## src/rtl/uvmt_cv32e40s_obi_stall_pkg.sv

```systemverilog
// Shared types and defaults for the OBI response-latency tracker.
// Status fields are a fixed width so one struct serves any channel parameterisation.
package uvmt_cv32e40s_obi_stall_pkg;

  localparam int unsigned MaxStallsDefault = 8;
  localparam int unsigned DepthDefault     = 8;
  localparam int unsigned StatusW          = 16;

  typedef struct packed {
    logic must_respond;
    logic violation;
    logic violation_sticky;
    logic overflow;
    logic underflow;
  } ch_flags_t;

  typedef struct packed {
    logic [StatusW-1:0] outstanding;
    logic [StatusW-1:0] oldest_lapse;
    logic [StatusW-1:0] budget;
    ch_flags_t          flags;
  } ch_status_t;

  // Modulo increment that works for non-power-of-two depths.
  function automatic int unsigned wrap_inc(input int unsigned ptr, input int unsigned depth);
    return (ptr + 1 >= depth) ? 0 : ptr + 1;
  endfunction

endpackage

```

## src/rtl/uvmt_cv32e40s_obi_lapse_queue.sv

```systemverilog
// One OBI channel: in-order queue of elapsed-cycle counters, latency budget and sticky flags.
module uvmt_cv32e40s_obi_lapse_queue
  import uvmt_cv32e40s_obi_stall_pkg::*;
#(
  parameter int unsigned DEPTH      = DepthDefault,
  parameter int unsigned MAX_STALLS = MaxStallsDefault,
  parameter int unsigned CNT_W      = $clog2(MAX_STALLS + 2),
  parameter int unsigned OUT_W      = $clog2(DEPTH + 1)
) (
  input  logic       clk_i,
  input  logic       rst_ni,
  input  logic       i_enable,
  input  logic       i_clear,
  input  logic       i_req,
  input  logic       i_gnt,
  input  logic       i_rvalid,
  output ch_status_t o_status
);

  localparam int unsigned PtrW      = (DEPTH > 1) ? $clog2(DEPTH) : 1;
  localparam logic [CNT_W-1:0] LapseMax = CNT_W'(MAX_STALLS);
  localparam logic [CNT_W-1:0] LapseSat = CNT_W'(MAX_STALLS + 1);

  logic [CNT_W-1:0] r_lapse_q [DEPTH];
  logic [CNT_W-1:0] w_lapse_d [DEPTH];
  logic [PtrW-1:0]  r_wr_ptr_q, r_rd_ptr_q, w_wr_ptr_d, w_rd_ptr_d;
  logic [OUT_W-1:0] r_count_q, w_count_d;
  logic             r_viol_sticky_q, r_overflow_q, r_underflow_q;

  logic             w_hs, w_empty, w_full, w_pop, w_push;
  logic             w_ovf_evt, w_unf_evt, w_violation, w_must_respond;
  logic [CNT_W-1:0] w_oldest, w_budget;

  assign w_hs    = i_req & i_gnt;
  assign w_empty = (r_count_q == '0);
  assign w_full  = (r_count_q == OUT_W'(DEPTH));
  assign w_pop   = i_rvalid & ~w_empty;
  // A full queue still accepts a push when the oldest slot is freed in the same cycle.
  assign w_push  = w_hs & (~w_full | w_pop);

  assign w_ovf_evt = w_hs & w_full & ~w_pop;
  assign w_unf_evt = i_rvalid & w_empty;

  assign w_oldest       = w_empty ? '0 : r_lapse_q[r_rd_ptr_q];
  assign w_budget       = (w_oldest >= LapseMax) ? '0 : LapseMax - w_oldest;
  assign w_must_respond = ~w_empty & (w_budget == '0);
  assign w_violation    = i_enable & ~w_empty & ~i_rvalid & (w_oldest > LapseMax);

  always_comb begin
    // Dead slots may age freely; they are overwritten with 1 on the next push.
    for (int i = 0; i < DEPTH; i++) begin
      w_lapse_d[i] = (r_lapse_q[i] == LapseSat) ? r_lapse_q[i] : r_lapse_q[i] + CNT_W'(1);
    end
    if (w_push) begin
      w_lapse_d[r_wr_ptr_q] = CNT_W'(1);
    end
  end

  always_comb begin
    w_wr_ptr_d = w_push ? PtrW'(wrap_inc(32'(r_wr_ptr_q), DEPTH)) : r_wr_ptr_q;
    w_rd_ptr_d = w_pop  ? PtrW'(wrap_inc(32'(r_rd_ptr_q), DEPTH)) : r_rd_ptr_q;
    w_count_d  = r_count_q;
    if (w_push && !w_pop) begin
      w_count_d = r_count_q + OUT_W'(1);
    end else if (w_pop && !w_push) begin
      w_count_d = r_count_q - OUT_W'(1);
    end
  end

  always_ff @(posedge clk_i or negedge rst_ni) begin
    if (!rst_ni) begin
      for (int i = 0; i < DEPTH; i++) begin
        r_lapse_q[i] <= '0;
      end
      r_wr_ptr_q      <= '0;
      r_rd_ptr_q      <= '0;
      r_count_q       <= '0;
      r_viol_sticky_q <= 1'b0;
      r_overflow_q    <= 1'b0;
      r_underflow_q   <= 1'b0;
    end else begin
      r_lapse_q       <= w_lapse_d;
      r_wr_ptr_q      <= w_wr_ptr_d;
      r_rd_ptr_q      <= w_rd_ptr_d;
      r_count_q       <= w_count_d;
      // A new event in the clear cycle wins over the clear.
      r_viol_sticky_q <= (r_viol_sticky_q & ~i_clear) | w_violation;
      r_overflow_q    <= (r_overflow_q & ~i_clear) | w_ovf_evt;
      r_underflow_q   <= (r_underflow_q & ~i_clear) | w_unf_evt;
    end
  end

  always_comb begin
    o_status                        = '0;
    o_status.outstanding            = StatusW'(r_count_q);
    o_status.oldest_lapse           = StatusW'(w_oldest);
    o_status.budget                 = StatusW'(w_budget);
    o_status.flags.must_respond     = w_must_respond;
    o_status.flags.violation        = w_violation;
    o_status.flags.violation_sticky = r_viol_sticky_q;
    o_status.flags.overflow         = r_overflow_q;
    o_status.flags.underflow        = r_underflow_q;
  end

endmodule

```

## src/rtl/uvmt_cv32e40s_obi_stall_tracker.sv

```systemverilog
// Multi-channel OBI response-latency tracker: one lapse queue per channel, outputs packed flat.
module uvmt_cv32e40s_obi_stall_tracker
  import uvmt_cv32e40s_obi_stall_pkg::*;
#(
  parameter int unsigned NUM_CH     = 2,
  parameter int unsigned DEPTH      = DepthDefault,
  parameter int unsigned MAX_STALLS = MaxStallsDefault,
  parameter int unsigned CNT_W      = $clog2(MAX_STALLS + 2),
  parameter int unsigned OUT_W      = $clog2(DEPTH + 1)
) (
  input  logic                    clk_i,
  input  logic                    rst_ni,
  input  logic                    enable_i,
  input  logic                    clear_i,
  input  logic [NUM_CH-1:0]       req_i,
  input  logic [NUM_CH-1:0]       gnt_i,
  input  logic [NUM_CH-1:0]       rvalid_i,
  output logic [NUM_CH*OUT_W-1:0] outstanding_o,
  output logic [NUM_CH*CNT_W-1:0] oldest_lapse_o,
  output logic [NUM_CH*CNT_W-1:0] budget_o,
  output logic [NUM_CH-1:0]       must_respond_o,
  output logic [NUM_CH-1:0]       violation_o,
  output logic [NUM_CH-1:0]       violation_sticky_o,
  output logic [NUM_CH-1:0]       overflow_o,
  output logic [NUM_CH-1:0]       underflow_o
);

  for (genvar c = 0; c < NUM_CH; c++) begin : g_ch
    ch_status_t w_status;
    logic       w_status_unused;

    uvmt_cv32e40s_obi_lapse_queue #(
      .DEPTH      (DEPTH),
      .MAX_STALLS (MAX_STALLS),
      .CNT_W      (CNT_W),
      .OUT_W      (OUT_W)
    ) u_lapse_queue (
      .clk_i    (clk_i),
      .rst_ni   (rst_ni),
      .i_enable (enable_i),
      .i_clear  (clear_i),
      .i_req    (req_i[c]),
      .i_gnt    (gnt_i[c]),
      .i_rvalid (rvalid_i[c]),
      .o_status (w_status)
    );

    assign outstanding_o[c*OUT_W +: OUT_W]  = w_status.outstanding[OUT_W-1:0];
    assign oldest_lapse_o[c*CNT_W +: CNT_W] = w_status.oldest_lapse[CNT_W-1:0];
    assign budget_o[c*CNT_W +: CNT_W]       = w_status.budget[CNT_W-1:0];
    assign must_respond_o[c]                = w_status.flags.must_respond;
    assign violation_o[c]                   = w_status.flags.violation;
    assign violation_sticky_o[c]            = w_status.flags.violation_sticky;
    assign overflow_o[c]                    = w_status.flags.overflow;
    assign underflow_o[c]                   = w_status.flags.underflow;

    // Upper status bits are zero padding of the fixed-width struct.
    assign w_status_unused = ^{w_status.outstanding[StatusW-1:OUT_W],
                               w_status.oldest_lapse[StatusW-1:CNT_W],
                               w_status.budget[StatusW-1:CNT_W]};
  end

endmodule

```

## config.mk

```make
export PLATFORM = asap7
export DESIGN_NAME = uvmt_cv32e40s_obi_stall_tracker
export DESIGN_NICKNAME = d
export VERILOG_FILES = /design/src/rtl/uvmt_cv32e40s_obi_stall_pkg.sv /design/src/rtl/uvmt_cv32e40s_obi_lapse_queue.sv /design/src/rtl/uvmt_cv32e40s_obi_stall_tracker.sv
export SDC_FILE = /design/constraint.sdc
export NUM_CORES = 1
export LEC_CHECK = 0
export ABC_CLOCK_PERIOD_IN_PS = 230
export BUFFER_PORTS_ARGS = -buffer_cell BUFx3_ASAP7_75t_R
export CORE_UTILIZATION = 45
export CORNER = BC
export DETAILED_ROUTE_END_ITERATION = 10
export PLACE_DENSITY = 0.69
export SYNTH_ARGS = -nofsm -noshare
export SYNTH_HDL_FRONTEND = slang
export SYNTH_SLANG_ARGS = --single-unit
```

## constraint.sdc

```tcl
# times in ps, capacitances in fF
create_clock -name clk_i -period 230 [get_ports clk_i]
set_input_delay 11.5 -clock clk_i [delete_from_list [all_inputs] [get_ports clk_i]]
set_output_delay 11.5 -clock clk_i [all_outputs]
set_load 0.5 [all_outputs]
```

After elaboration in Yosys (flattened, before gate mapping)
Cells that the tools add are included.
Word-level totals
  bits of input ports: 10
  word-level logic and storage cells: 195
  output and inout bits: 34
  register bits: 90
Operators by class
  reduce and logical (&&, ||, !) cells: 16
  bitwise operators: 53
  magnitude comparators: 14
  multiplexer cells: 40
  equality and inequality tests: 18
  add/subtract/negate cells: 26
Operator list (count)
  4-bit two-way mux: 30
  4-bit by 1-bit adder with 4-bit output, second input constant: 18
  4-bit == test, second input constant: 18
  32-bit two-way mux: 2
  24-bit AND: 2
  24-bit NOT: 2
  4-bit >= comparator, second input constant: 10
  1-bit AND: 26
  4-bit binary-select mux with 3-bit select: 2
  4-bit demux with 3-bit select: 2
  3-bit by 1-bit adder with 4-bit output, second input constant: 4
  4-bit zero test: 4
  3-bit NOT with 4-bit output: 4
  8-bit OR: 2
  3-bit two-way mux: 4
  1-bit NOT: 9
  4-bit > comparator, second input constant: 2
  4-bit by 1-bit less-than comparator with 1-bit output, second input constant: 2
  1-bit OR: 8
  4-bit by 1-bit subtractor with 4-bit output, second input constant: 2
  4-bit subtractor, first input constant: 2
  1-bit logical AND: 6
  1-bit zero test: 4
  2-bit nonzero test: 2

Logic depth before layout (Yosys ltp)
Gate-level depths: netlist of the first run.
  word-level depth: 9
  depth in mapped cells: 10
  gate-level depth less buffers: 9

By module
Synthesis of the first run repeated with hierarchy kept, for this count alone.
Second synthesis, totals
  cells, all modules: 657
  area, all modules: 83.937 um^2
Modules (own cells, without submodules)
  uvmt_cv32e40s_obi_lapse_queue (g_ch[1].u_lapse_queue): area an instance 42.049 um^2, cells each 329, times used 1
  uvmt_cv32e40s_obi_lapse_queue (g_ch[0].u_lapse_queue): area an instance 41.888 um^2, cells each 328, times used 1

Worst setup path before layout of the first run
Ideal clock, no wire load.
  path kind: register to register
  start: register g_ch[1].u_lapse_queue.r_count_q[2]
  end: register g_ch[1].u_lapse_queue.r_count_q[3]
  arrival time: 226.0 ps
  required time: 215.3 ps
  cell stages (with the launch flop): 9
  path buffers: 0
  setup slack: -10.7 ps
  period minus slack after synthesis: 240.7 ps
  cells stage by stage: DFFASRHQNx1 -> INVx2 -> OR5x1 -> AND2x2 -> NAND2x1 -> FAx1 -> AND4x1 -> AO32x1 -> XNOR2x2
Between the ends
  word-level cells in the longest chain between the ends: 8
  elaborated cells between the ends (all ways): 16
  classes of those cells: add/sub (2); eq/ne (1); mux (2); bitwise (5); reduce/logical (6)
Ends and longest elaborated chain
  from (decl): RTL line uvmt_cv32e40s_obi_lapse_queue.sv:27  | logic [OUT_W-1:0] r_count_q, w_count_d;
  from (signal assigned): RTL line uvmt_cv32e40s_obi_lapse_queue.sv:85  | r_count_q <= w_count_d;
  4-bit zero test: RTL line uvmt_cv32e40s_obi_lapse_queue.sv:35  | assign w_empty = (r_count_q == '0);
  1-bit NOT: RTL line uvmt_cv32e40s_obi_lapse_queue.sv:37  | assign w_pop = i_rvalid & ~w_empty;
  1-bit AND: RTL line uvmt_cv32e40s_obi_lapse_queue.sv:37
  1-bit OR: RTL line uvmt_cv32e40s_obi_lapse_queue.sv:39  | assign w_push = w_hs & (~w_full | w_pop);
  1-bit AND: RTL line uvmt_cv32e40s_obi_lapse_queue.sv:39
  1-bit zero test: RTL line uvmt_cv32e40s_obi_lapse_queue.sv:65  | end else if (w_pop && !w_push) begin
  1-bit logical AND: RTL line uvmt_cv32e40s_obi_lapse_queue.sv:65
  2-bit nonzero test (no source line)
Parallel ways exist; a longest one is shown, timed or not. The select of a mux whose other input is x is not followed.
A chain may end at the register's enable or synchronous reset.

Worst setup path after layout of the first run
  start: register g_ch[0].u_lapse_queue.r_rd_ptr_q[0]
  end: output port budget_o[2]
Between the ends
  word-level cells in the longest chain between the ends: 7
  elaborated cells between the ends (all ways): 8
  classes of those cells: add/sub (1); order compare (1); mux (5); bitwise (1)
Ends and longest elaborated chain
  from (decl): RTL line uvmt_cv32e40s_obi_lapse_queue.sv:26  | logic [PtrW-1:0] r_wr_ptr_q, r_rd_ptr_q, w_wr_ptr_d, w_rd_ptr_d;
  from (signal assigned): RTL line uvmt_cv32e40s_obi_lapse_queue.sv:84  | r_rd_ptr_q <= w_rd_ptr_d;
  3-bit NOT with 4-bit output (not written as such) *: RTL line uvmt_cv32e40s_obi_lapse_queue.sv:44  | assign w_oldest = w_empty ? '0 : r_lapse_q[r_rd_ptr_q];
  4-bit binary-select mux with 3-bit select *: RTL line uvmt_cv32e40s_obi_lapse_queue.sv:44
  4-bit two-way mux (not written as such) * (2 in a row): RTL line uvmt_cv32e40s_obi_lapse_queue.sv:44
  4-bit two-way mux *: RTL line uvmt_cv32e40s_obi_lapse_queue.sv:44
  4-bit subtractor / 4-bit >= comparator (equally long branches): RTL line uvmt_cv32e40s_obi_lapse_queue.sv:45  | assign w_budget = (w_oldest >= LapseMax) ? '0 : LapseMax - w_oldest;
  4-bit two-way mux *: RTL line uvmt_cv32e40s_obi_lapse_queue.sv:45
  to (decl): RTL line uvmt_cv32e40s_obi_stall_tracker.sv:20  | output logic [NUM_CH*CNT_W-1:0] budget_o,
Mark *: on every way between the ends. The rest lies on a longest branch, timed or not. The select of a mux whose other input is x is not followed.

==> impl_metrics.env, run 1 <==
export IMPL_n_fill_cell=865
export IMPL_cap_violations=0
export IMPL_critical_path_max_fanout=7
export IMPL_num_vias=5558
export IMPL_rsz0062_at_grt="true"
export IMPL_drt_pass1_iter_count=4
export IMPL_grt_pass1_wl_mm=2.32
export IMPL_synth_area_leader_cell="DFFASRHQNx1"
export IMPL_holdWs_ps=1.74
export IMPL_slew_violations=0
export IMPL_nNetsFinal=753
export IMPL_timing_hold_violations_final=0
export IMPL_grt_pass1_vias=5128
export IMPL_synth_area_top_cells="DFFASRHQNx1 44%, AND2x2 7.0%, OR3x1 6.2%, AO21x1 5.9%, INVx1 4.9%"
export IMPL_ys_async_sr_fraction_pct=100
export IMPL_finalSetupViolations=19
export IMPL_fp_dieW_um=15.2
export IMPL_port_buffers=43
export IMPL_critPathRequiredTime_ps=219
export IMPL_m2_usage_pct=16.2
export IMPL_rows=48
export IMPL_placed_area_um2=88.3
export IMPL_synth_common_cells="90 x DFFASRHQNx1, 87 x INVx1, 62 x AND2x2, 55 x OR3x1, 53 x AO21x1"
export IMPL_avgSynthCellArea_um2=0.137
export IMPL_numCtsBuffers=9
export IMPL_status="finished, violations left"
export IMPL_synth_seq_cells=90
export IMPL_fin_total_pwr_mw=4.49
export IMPL_yosysMostFrequentCell="DFFASRHQNx1"
export IMPL_routed_wl_m4_um=106
export IMPL_wl_m3_um=771
export IMPL_relSlewSlack_pct=45.8
export IMPL_dp_slack_ps=-0.473
export IMPL_period_share_pct=116
export IMPL_start_util_pct=45.9
export IMPL_top_usage_layer="M3"
export IMPL_final_cell_area_um2=93.2
export IMPL_final_antenna_net_count=0
export IMPL_max_freq_mhz=3760
export IMPL_yosys_warnings=1
export IMPL_drtIter0Drc=115
export IMPL_critPathLaunchType="flop"
export IMPL_yosysUniqueCellTypes=32
export IMPL_finClkSkew_ps=3.91
export IMPL_use_m3_pct=17.0
export IMPL_ir_drop_mv=8.80
export IMPL_utilization_pct=54.8
export IMPL_p_per_area_nw_per_um2=48200
export IMPL_synthToLayoutAreaGrowth_pct=19.5
export IMPL_worst_pin_slew_ps=174
export IMPL_clockBufferDepth=2
export IMPL_drt_total_wl_mm=1.45
export IMPL_diodes=0
export IMPL_die_h_um=15.2
export IMPL_grt_max_degree=50
export IMPL_setup_slack_ps=-35.7
export IMPL_htreeDepth=3
export IMPL_coreArea_um2=170
export IMPL_p_leak_nw=50.8
export IMPL_clock_latency_ps=50
export IMPL_avgViaCountPerCell=6.60
export IMPL_pin_count=44
export IMPL_clock_sinks=90
export IMPL_cts_tree="done"
export IMPL_hpwlAfterDp_mm=1.07
export IMPL_drcViolationCount=0
export IMPL_path_clk_slew_ps=21
export IMPL_synth_top_area_share_pct=43.7
export IMPL_routedWlPerCell_um=1.72
export IMPL_holdCritPathClass="in2reg"
export IMPL_synth_seq_area_share_pct=43.7
export IMPL_worstPathArrival_ps=254
export IMPL_layout_drive_gt1_share_pct=34.3
export IMPL_cp_end_kind="primary output"
export IMPL_wl_m2_um=539
export IMPL_track_usage_pct=7.74
export IMPL_syn_area_um2=78.0
export IMPL_place_congestion=0.546
export IMPL_gr_usage_m4_pct=2.42
export IMPL_critical_path_class="reg2out"
export IMPL_violations="negative setup slack"
export IMPL_cts_root_buf="BUFx4"
export IMPL_ys_flop_type="DFFASRHQNx1"
export IMPL_syn_inst=569
export IMPL_period_needed_ps=266
export IMPL_gr_total_overflow=0
export IMPL_dieArea_um2=230
kinds of logic after synthesis:
| group | after synthesis | share of synthesized area, % |
|---|---|---|
| simple gates | 222 | 26.3 |
| buf+inv | 112 | 7.62 |
| compound gates | 109 | 15.0 |
| flops | 90 | 43.7 |
| xor+xnor | 33 | 6.78 |
| fa+ha+maj | 2 | 0.523 |
| other cells | 1 | 0.0561 |
cell usage in the layout (no fill, tap or decap), drive strengths merged, types with 6 or more instances in the layout:
master / n
OA211: 31
AO21: 53
OR2: 6
DFFASRHQN: 90
TIEHI: 90
NAND2: 34
AND2: 62
XNOR2: 22
AND3: 31
XOR2: 11
NOR2: 14
NAND3: 12
OR3: 55
INV: 92
BUF: 108
path summary, 6_finish.rpt:
path	to	slack [ps]	startpoint	cells past startpoint
hold reg to reg	g_ch[1].u_lapse_queue.r_viol_sticky_q	46	g_ch[1].u_lapse_queue.r_viol_sticky_q	2
max in group asynchronous	g_ch[0].u_lapse_queue.r_lapse_q[23]	149	rst_ni	5
setup reg to reg	g_ch[1].u_lapse_queue.r_count_q[3]	-7	g_ch[1].u_lapse_queue.r_count_q[2]	10
min in group asynchronous	g_ch[0].u_lapse_queue.r_lapse_q[12]	9	rst_ni	5
setup / recovery	budget_o[2]	-36	g_ch[0].u_lapse_queue.r_rd_ptr_q[0]	8
hold / removal	g_ch[0].u_lapse_queue.r_underflow_q	2	rvalid_i[0]	4
timing repair:
| action | CTS | global route |
|---|---|---|
| pin swaps | 6 | 14 |
| gates cloned | 1 | 2 |
| resized for setup | 7 | 6 |
| setup buffers | 3 | 6 |
| setup endpoints to repair | 21 | 21 |
| endpoints found under the hold margin | 56 | 0 |
| hold buffers | 23 | 0 |
final cells by class:
class                      count  area, um^2  area share [%]
clock buffer                  12        1.56            1.67
clock inverter                 4       0.365           0.391
inverter                      88        3.92            4.21
multi-input combinational    366        38.2            41.0
sequential                    90        34.1            36.6
tap                           96        2.80            3.00
tie                           90        3.94            4.22
timing repair buffer          96        8.27            8.87
registers in the layout (all words and copies together) (netlist names):
register / count
g_ch.u_lapse_queue.r_count_q: 8
g_ch.u_lapse_queue.r_lapse_q: 64
g_ch.u_lapse_queue.r_overflow_q: 2
g_ch.u_lapse_queue.r_rd_ptr_q: 6
g_ch.u_lapse_queue.r_underflow_q: 2
g_ch.u_lapse_queue.r_viol_sticky_q: 2
g_ch.u_lapse_queue.r_wr_ptr_q: 6
where the power goes:
part | total, mW | leakage (nW) | switching (mW) | internal [mW]
Combinational | 2.70 | 38.6 | 1.14 | 1.57
Sequential | 1.39 | 10.6 | 0.342 | 1.05
Clock | 0.398 | 1.57 | 0.214 | 0.184
Total | 4.49 | 50.8 | 1.69 | 2.80
per-layer routing:
| layer | vias to the layer above | share of wire, % |
|---|---|---|
| M7 | - | 0 |
| M6 | 0 | 0 |
| M5 | 0 | 2.2 |
| M4 | 39 | 7.3 |
| M3 | 248 | 53 |
| M2 | 3145 | 37 |
| M1 | 2126 | - |
worst max-delay path, stage by stage (launching register included):
cell         delay [ps]
DFFASRHQNx1          54
BUFx6f               21
NAND2x1               7
OA211x2              26
OR3x1                25
AOI22x1              20
XNOR2x2              29
NOR2x1                7
BUFx3                13
stage by stage:
stage,std cells,setup TNS (ps)
floorplan,658,-0.0602
global placement,791,0
detailed placement,791,-0.485
CTS,834,-309
global route,842,-519
finish,842,-356
Power figures use the tool's default switching activity.
==> run 2, diff against run 1 <==
--- a/config.mk
+++ b/config.mk
@@ -5,8 +5,9 @@
 export SDC_FILE = /design/constraint.sdc
 export NUM_CORES = 1
 export LEC_CHECK = 0
+export ABC_AREA = 1
 export ABC_CLOCK_PERIOD_IN_PS = 230
-export BUFFER_PORTS_ARGS = -buffer_cell BUFx3_ASAP7_75t_R
+export BUFFER_PORTS_ARGS = -buffer_cell BUFx2_ASAP7_75t_R
 export CORE_UTILIZATION = 45
 export CORNER = BC
 export DETAILED_ROUTE_END_ITERATION = 10
==> run 2 against run 1 <==
The flow still finishes with violations (negative setup slack). Critical path depth grew 2. Clock skew shrank 0.054 ps. Final cell count increased by 14%. Synthesized cell count up 16%. Clock-buffer cell count is 1 lower. Synthesized area increased by 14%. Register-to-register slack improved by 16 ps. Global-route usage grew 0.29 points. Sequential power hardly changed. Via count is 9.0% higher. Combinational power is 37% higher. Critical path type unchanged. Largest power group unchanged. Highest routed layer unchanged.
==> impl_metrics.env, run 2 <==
export IMPL_hpwlAfterDp_mm=1.26
export IMPL_worstReg2RegStart="g_ch[0].u_lapse_queue.r_count_q[0]"
export IMPL_synth_top_area_share_pct=38.4
export IMPL_coreArea_um2=193
export IMPL_holdCritPathClass="in2async"
export IMPL_port_buffers=43
export IMPL_yosysUniqueCellTypes=37
export IMPL_p_leak_nw=57.2
export IMPL_mostFrequentLayoutCell="INVx1"
export IMPL_track_usage_pct=8.03
export IMPL_cap_violations=0
export IMPL_fp_dieW_um=16.0
export IMPL_synth_area_leader_cell="DFFASRHQNx1"
export IMPL_drcViolationCount=0
export IMPL_rrSetupSlack_ps=10
export IMPL_critPathRequiredTime_ps=219
export IMPL_period_share_pct=112
export IMPL_status="finished, violations left"
export IMPL_nNetsFinal=865
export IMPL_avgViaCountPerCell=6.31
export IMPL_p_per_area_nw_per_um2=51200
export IMPL_grt_max_degree=34
export IMPL_worst_pin_slew_ps=79.7
export IMPL_rsz0062_at_grt="true"
export IMPL_max_freq_mhz=3870
export IMPL_drtIter0Drc=92
export IMPL_finClkSkew_ps=3.85
export IMPL_ir_drop_mv=11.6
export IMPL_drt_pass1_iter_count=4
export IMPL_finalSetupViolations=17
export IMPL_dieArea_um2=258
export IMPL_numCtsBuffers=9
export IMPL_final_antenna_net_count=0
export IMPL_yosys_warnings=1
export IMPL_wl_m3_um=940
export IMPL_yosysMostFrequentCell="INVx1"
export IMPL_regMostFlops="g_ch.u_lapse_queue.r_lapse_q"
export IMPL_holdWs_ps=3.69
export IMPL_final_cell_area_um2=106
export IMPL_num_vias=6057
export IMPL_seqCellArea_um2=34.1
export IMPL_path_clk_slew_ps=20
export IMPL_start_util_pct=46.1
export IMPL_avgSynthCellArea_um2=0.135
export IMPL_grt_pass1_vias=5801
export IMPL_wl_m2_um=567
export IMPL_cp_end_kind="primary output"
export IMPL_critPathLaunchType="flop"
export IMPL_violations="negative setup slack"
export IMPL_syn_area_um2=88.8
export IMPL_placed_area_um2=98.0
export IMPL_routed_wl_m4_um=114
export IMPL_synth_seq_cells=90
export IMPL_clock_sinks=90
export IMPL_worstPathArrival_ps=247
export IMPL_pin_count=44
export IMPL_cts_tree="done"
export IMPL_grt_pass1_wl_mm=2.72
export IMPL_n_fill_cell=998
export IMPL_clock_latency_ps=50
export IMPL_synth_area_top_cells="DFFASRHQNx1 38%, XOR2x2 7.2%, NOR2x1 6.3%, INVx1 5.9%, NAND2x1 5.4%"
export IMPL_syn_inst=660
export IMPL_relSlewSlack_pct=75.1
export IMPL_period_needed_ps=259
export IMPL_layout_drive_gt1_share_pct=31.6
export IMPL_synthToLayoutAreaGrowth_pct=19.3
export IMPL_gr_total_overflow=0
export IMPL_clockBufferDepth=2
export IMPL_timing_hold_violations_final=0
export IMPL_ys_async_sr_fraction_pct=100
export IMPL_drt_total_wl_mm=1.66
export IMPL_reg2reg_depth=10
export IMPL_place_congestion=0.579
export IMPL_slew_violations=0
export IMPL_final_cell_mix="114 x INVx1, 90 x DFFASRHQNx1, 90 x TIEHIx1"
export IMPL_reg_top3="g_ch.u_lapse_queue.r_lapse_q (64), g_ch.u_lapse_queue.r_count_q (8)"
export IMPL_synth_common_cells="119 x INVx1, 90 x DFFASRHQNx1, 64 x NOR2x1, 55 x NAND2x1, 42 x AND3x1"
export IMPL_cp_startpoint="g_ch[0].u_lapse_queue.r_rd_ptr_q[0]"
export IMPL_largest_reg_flops=64
export IMPL_cts_root_buf="BUFx4"
export IMPL_rows=51
export IMPL_multi_input_area_um2=46.7
export IMPL_routedWlPerCell_um=1.73
export IMPL_synth_seq_area_share_pct=38.4
export IMPL_critical_path_max_fanout=7
export IMPL_diodes=0
export IMPL_die_h_um=16.0
export IMPL_setup_slack_ps=-28.6
export IMPL_critical_path_class="reg2out"
export IMPL_htreeDepth=3
export IMPL_highest_layer="M5"
export IMPL_ys_flop_type="DFFASRHQNx1"
run 2: path summary, 6_finish.rpt:
check	end
max	budget_o[3]
max in group asynchronous	g_ch[1].u_lapse_queue.r_lapse_q[9]
max reg2reg	g_ch[0].u_lapse_queue.r_count_q[2]
min reg2reg	g_ch[0].u_lapse_queue.r_viol_sticky_q
min	g_ch[1].u_lapse_queue.r_lapse_q[13]
min in group clk_i	g_ch[1].u_lapse_queue.r_overflow_q
run 2: final cells by class:
cell class                 instances  area share (%)
tap                              102            2.81
clock buffer                      11            1.20
multi-input combinational        417            44.1
sequential                        90            32.2
timing repair inverter             1          0.0825
inverter                         129            5.71
tie                               90            3.71
timing repair buffer             115            9.78
clock inverter                     5           0.413
run 2: worst max-delay path: stages (launching register included):
cell and delay, ps:
DFFASRHQNx1 46, BUFx3 22, BUFx12f 17, NOR2x2 15, AOI21x1 10, NAND2x1 11
OAI21x1 12, NOR2x2 17, NOR3x2 15, AND2x4 18, BUFx3 11
run 2: metrics by stage:
step | power (mW) | util [%] | TNS (ps) | worst slack (ps) | cells
2_1_floorplan | 4.22 | - | -9.65 | -4.99 | 749
3_3_place_gp | 4.57 | 50.9 | 0 | 13.3 | 890
3_5_place_dp | 4.62 | 50.9 | 0 | 10.1 | 890
4_1_cts | 5.30 | 54.3 | -300 | -28.4 | 952
5_1_grt | 5.62 | 55.0 | -530 | -40.5 | 960
6_report | 5.43 | 55.0 | -329 | -28.6 | 960
run 2: cells by family after synthesis:
family	count (synthesis)	share of synthesized area, %
simple gates	248	27.8
buf+inv	152	9.83
compound gates	118	14.6
flops	90	38.4
xor+xnor	49	8.86
fa+ha+maj	2	0.460
other cells	1	0.0492
run 2: what timing repair did:
action	CTS	global route
hold buffers	16	0
cloned	3	1
resized for setup	35	19
endpoints found under the hold margin	45	0
pin swaps	16	12
endpoints found under the setup margin	20	22
setup buffers	27	7
run 2: routing by layer:
metal	vias up	track usage (%)
M1	2344	-
M2	3415	16.4
M3	252	18.1
M4	46	2.40
M5	0	1.79
M6	0	0
M7	-	0
run 2: power by group:
group          internal (mW)  switching (mW)
sequential              1.07           0.310
combinational           1.87            1.82
clock                  0.147           0.215
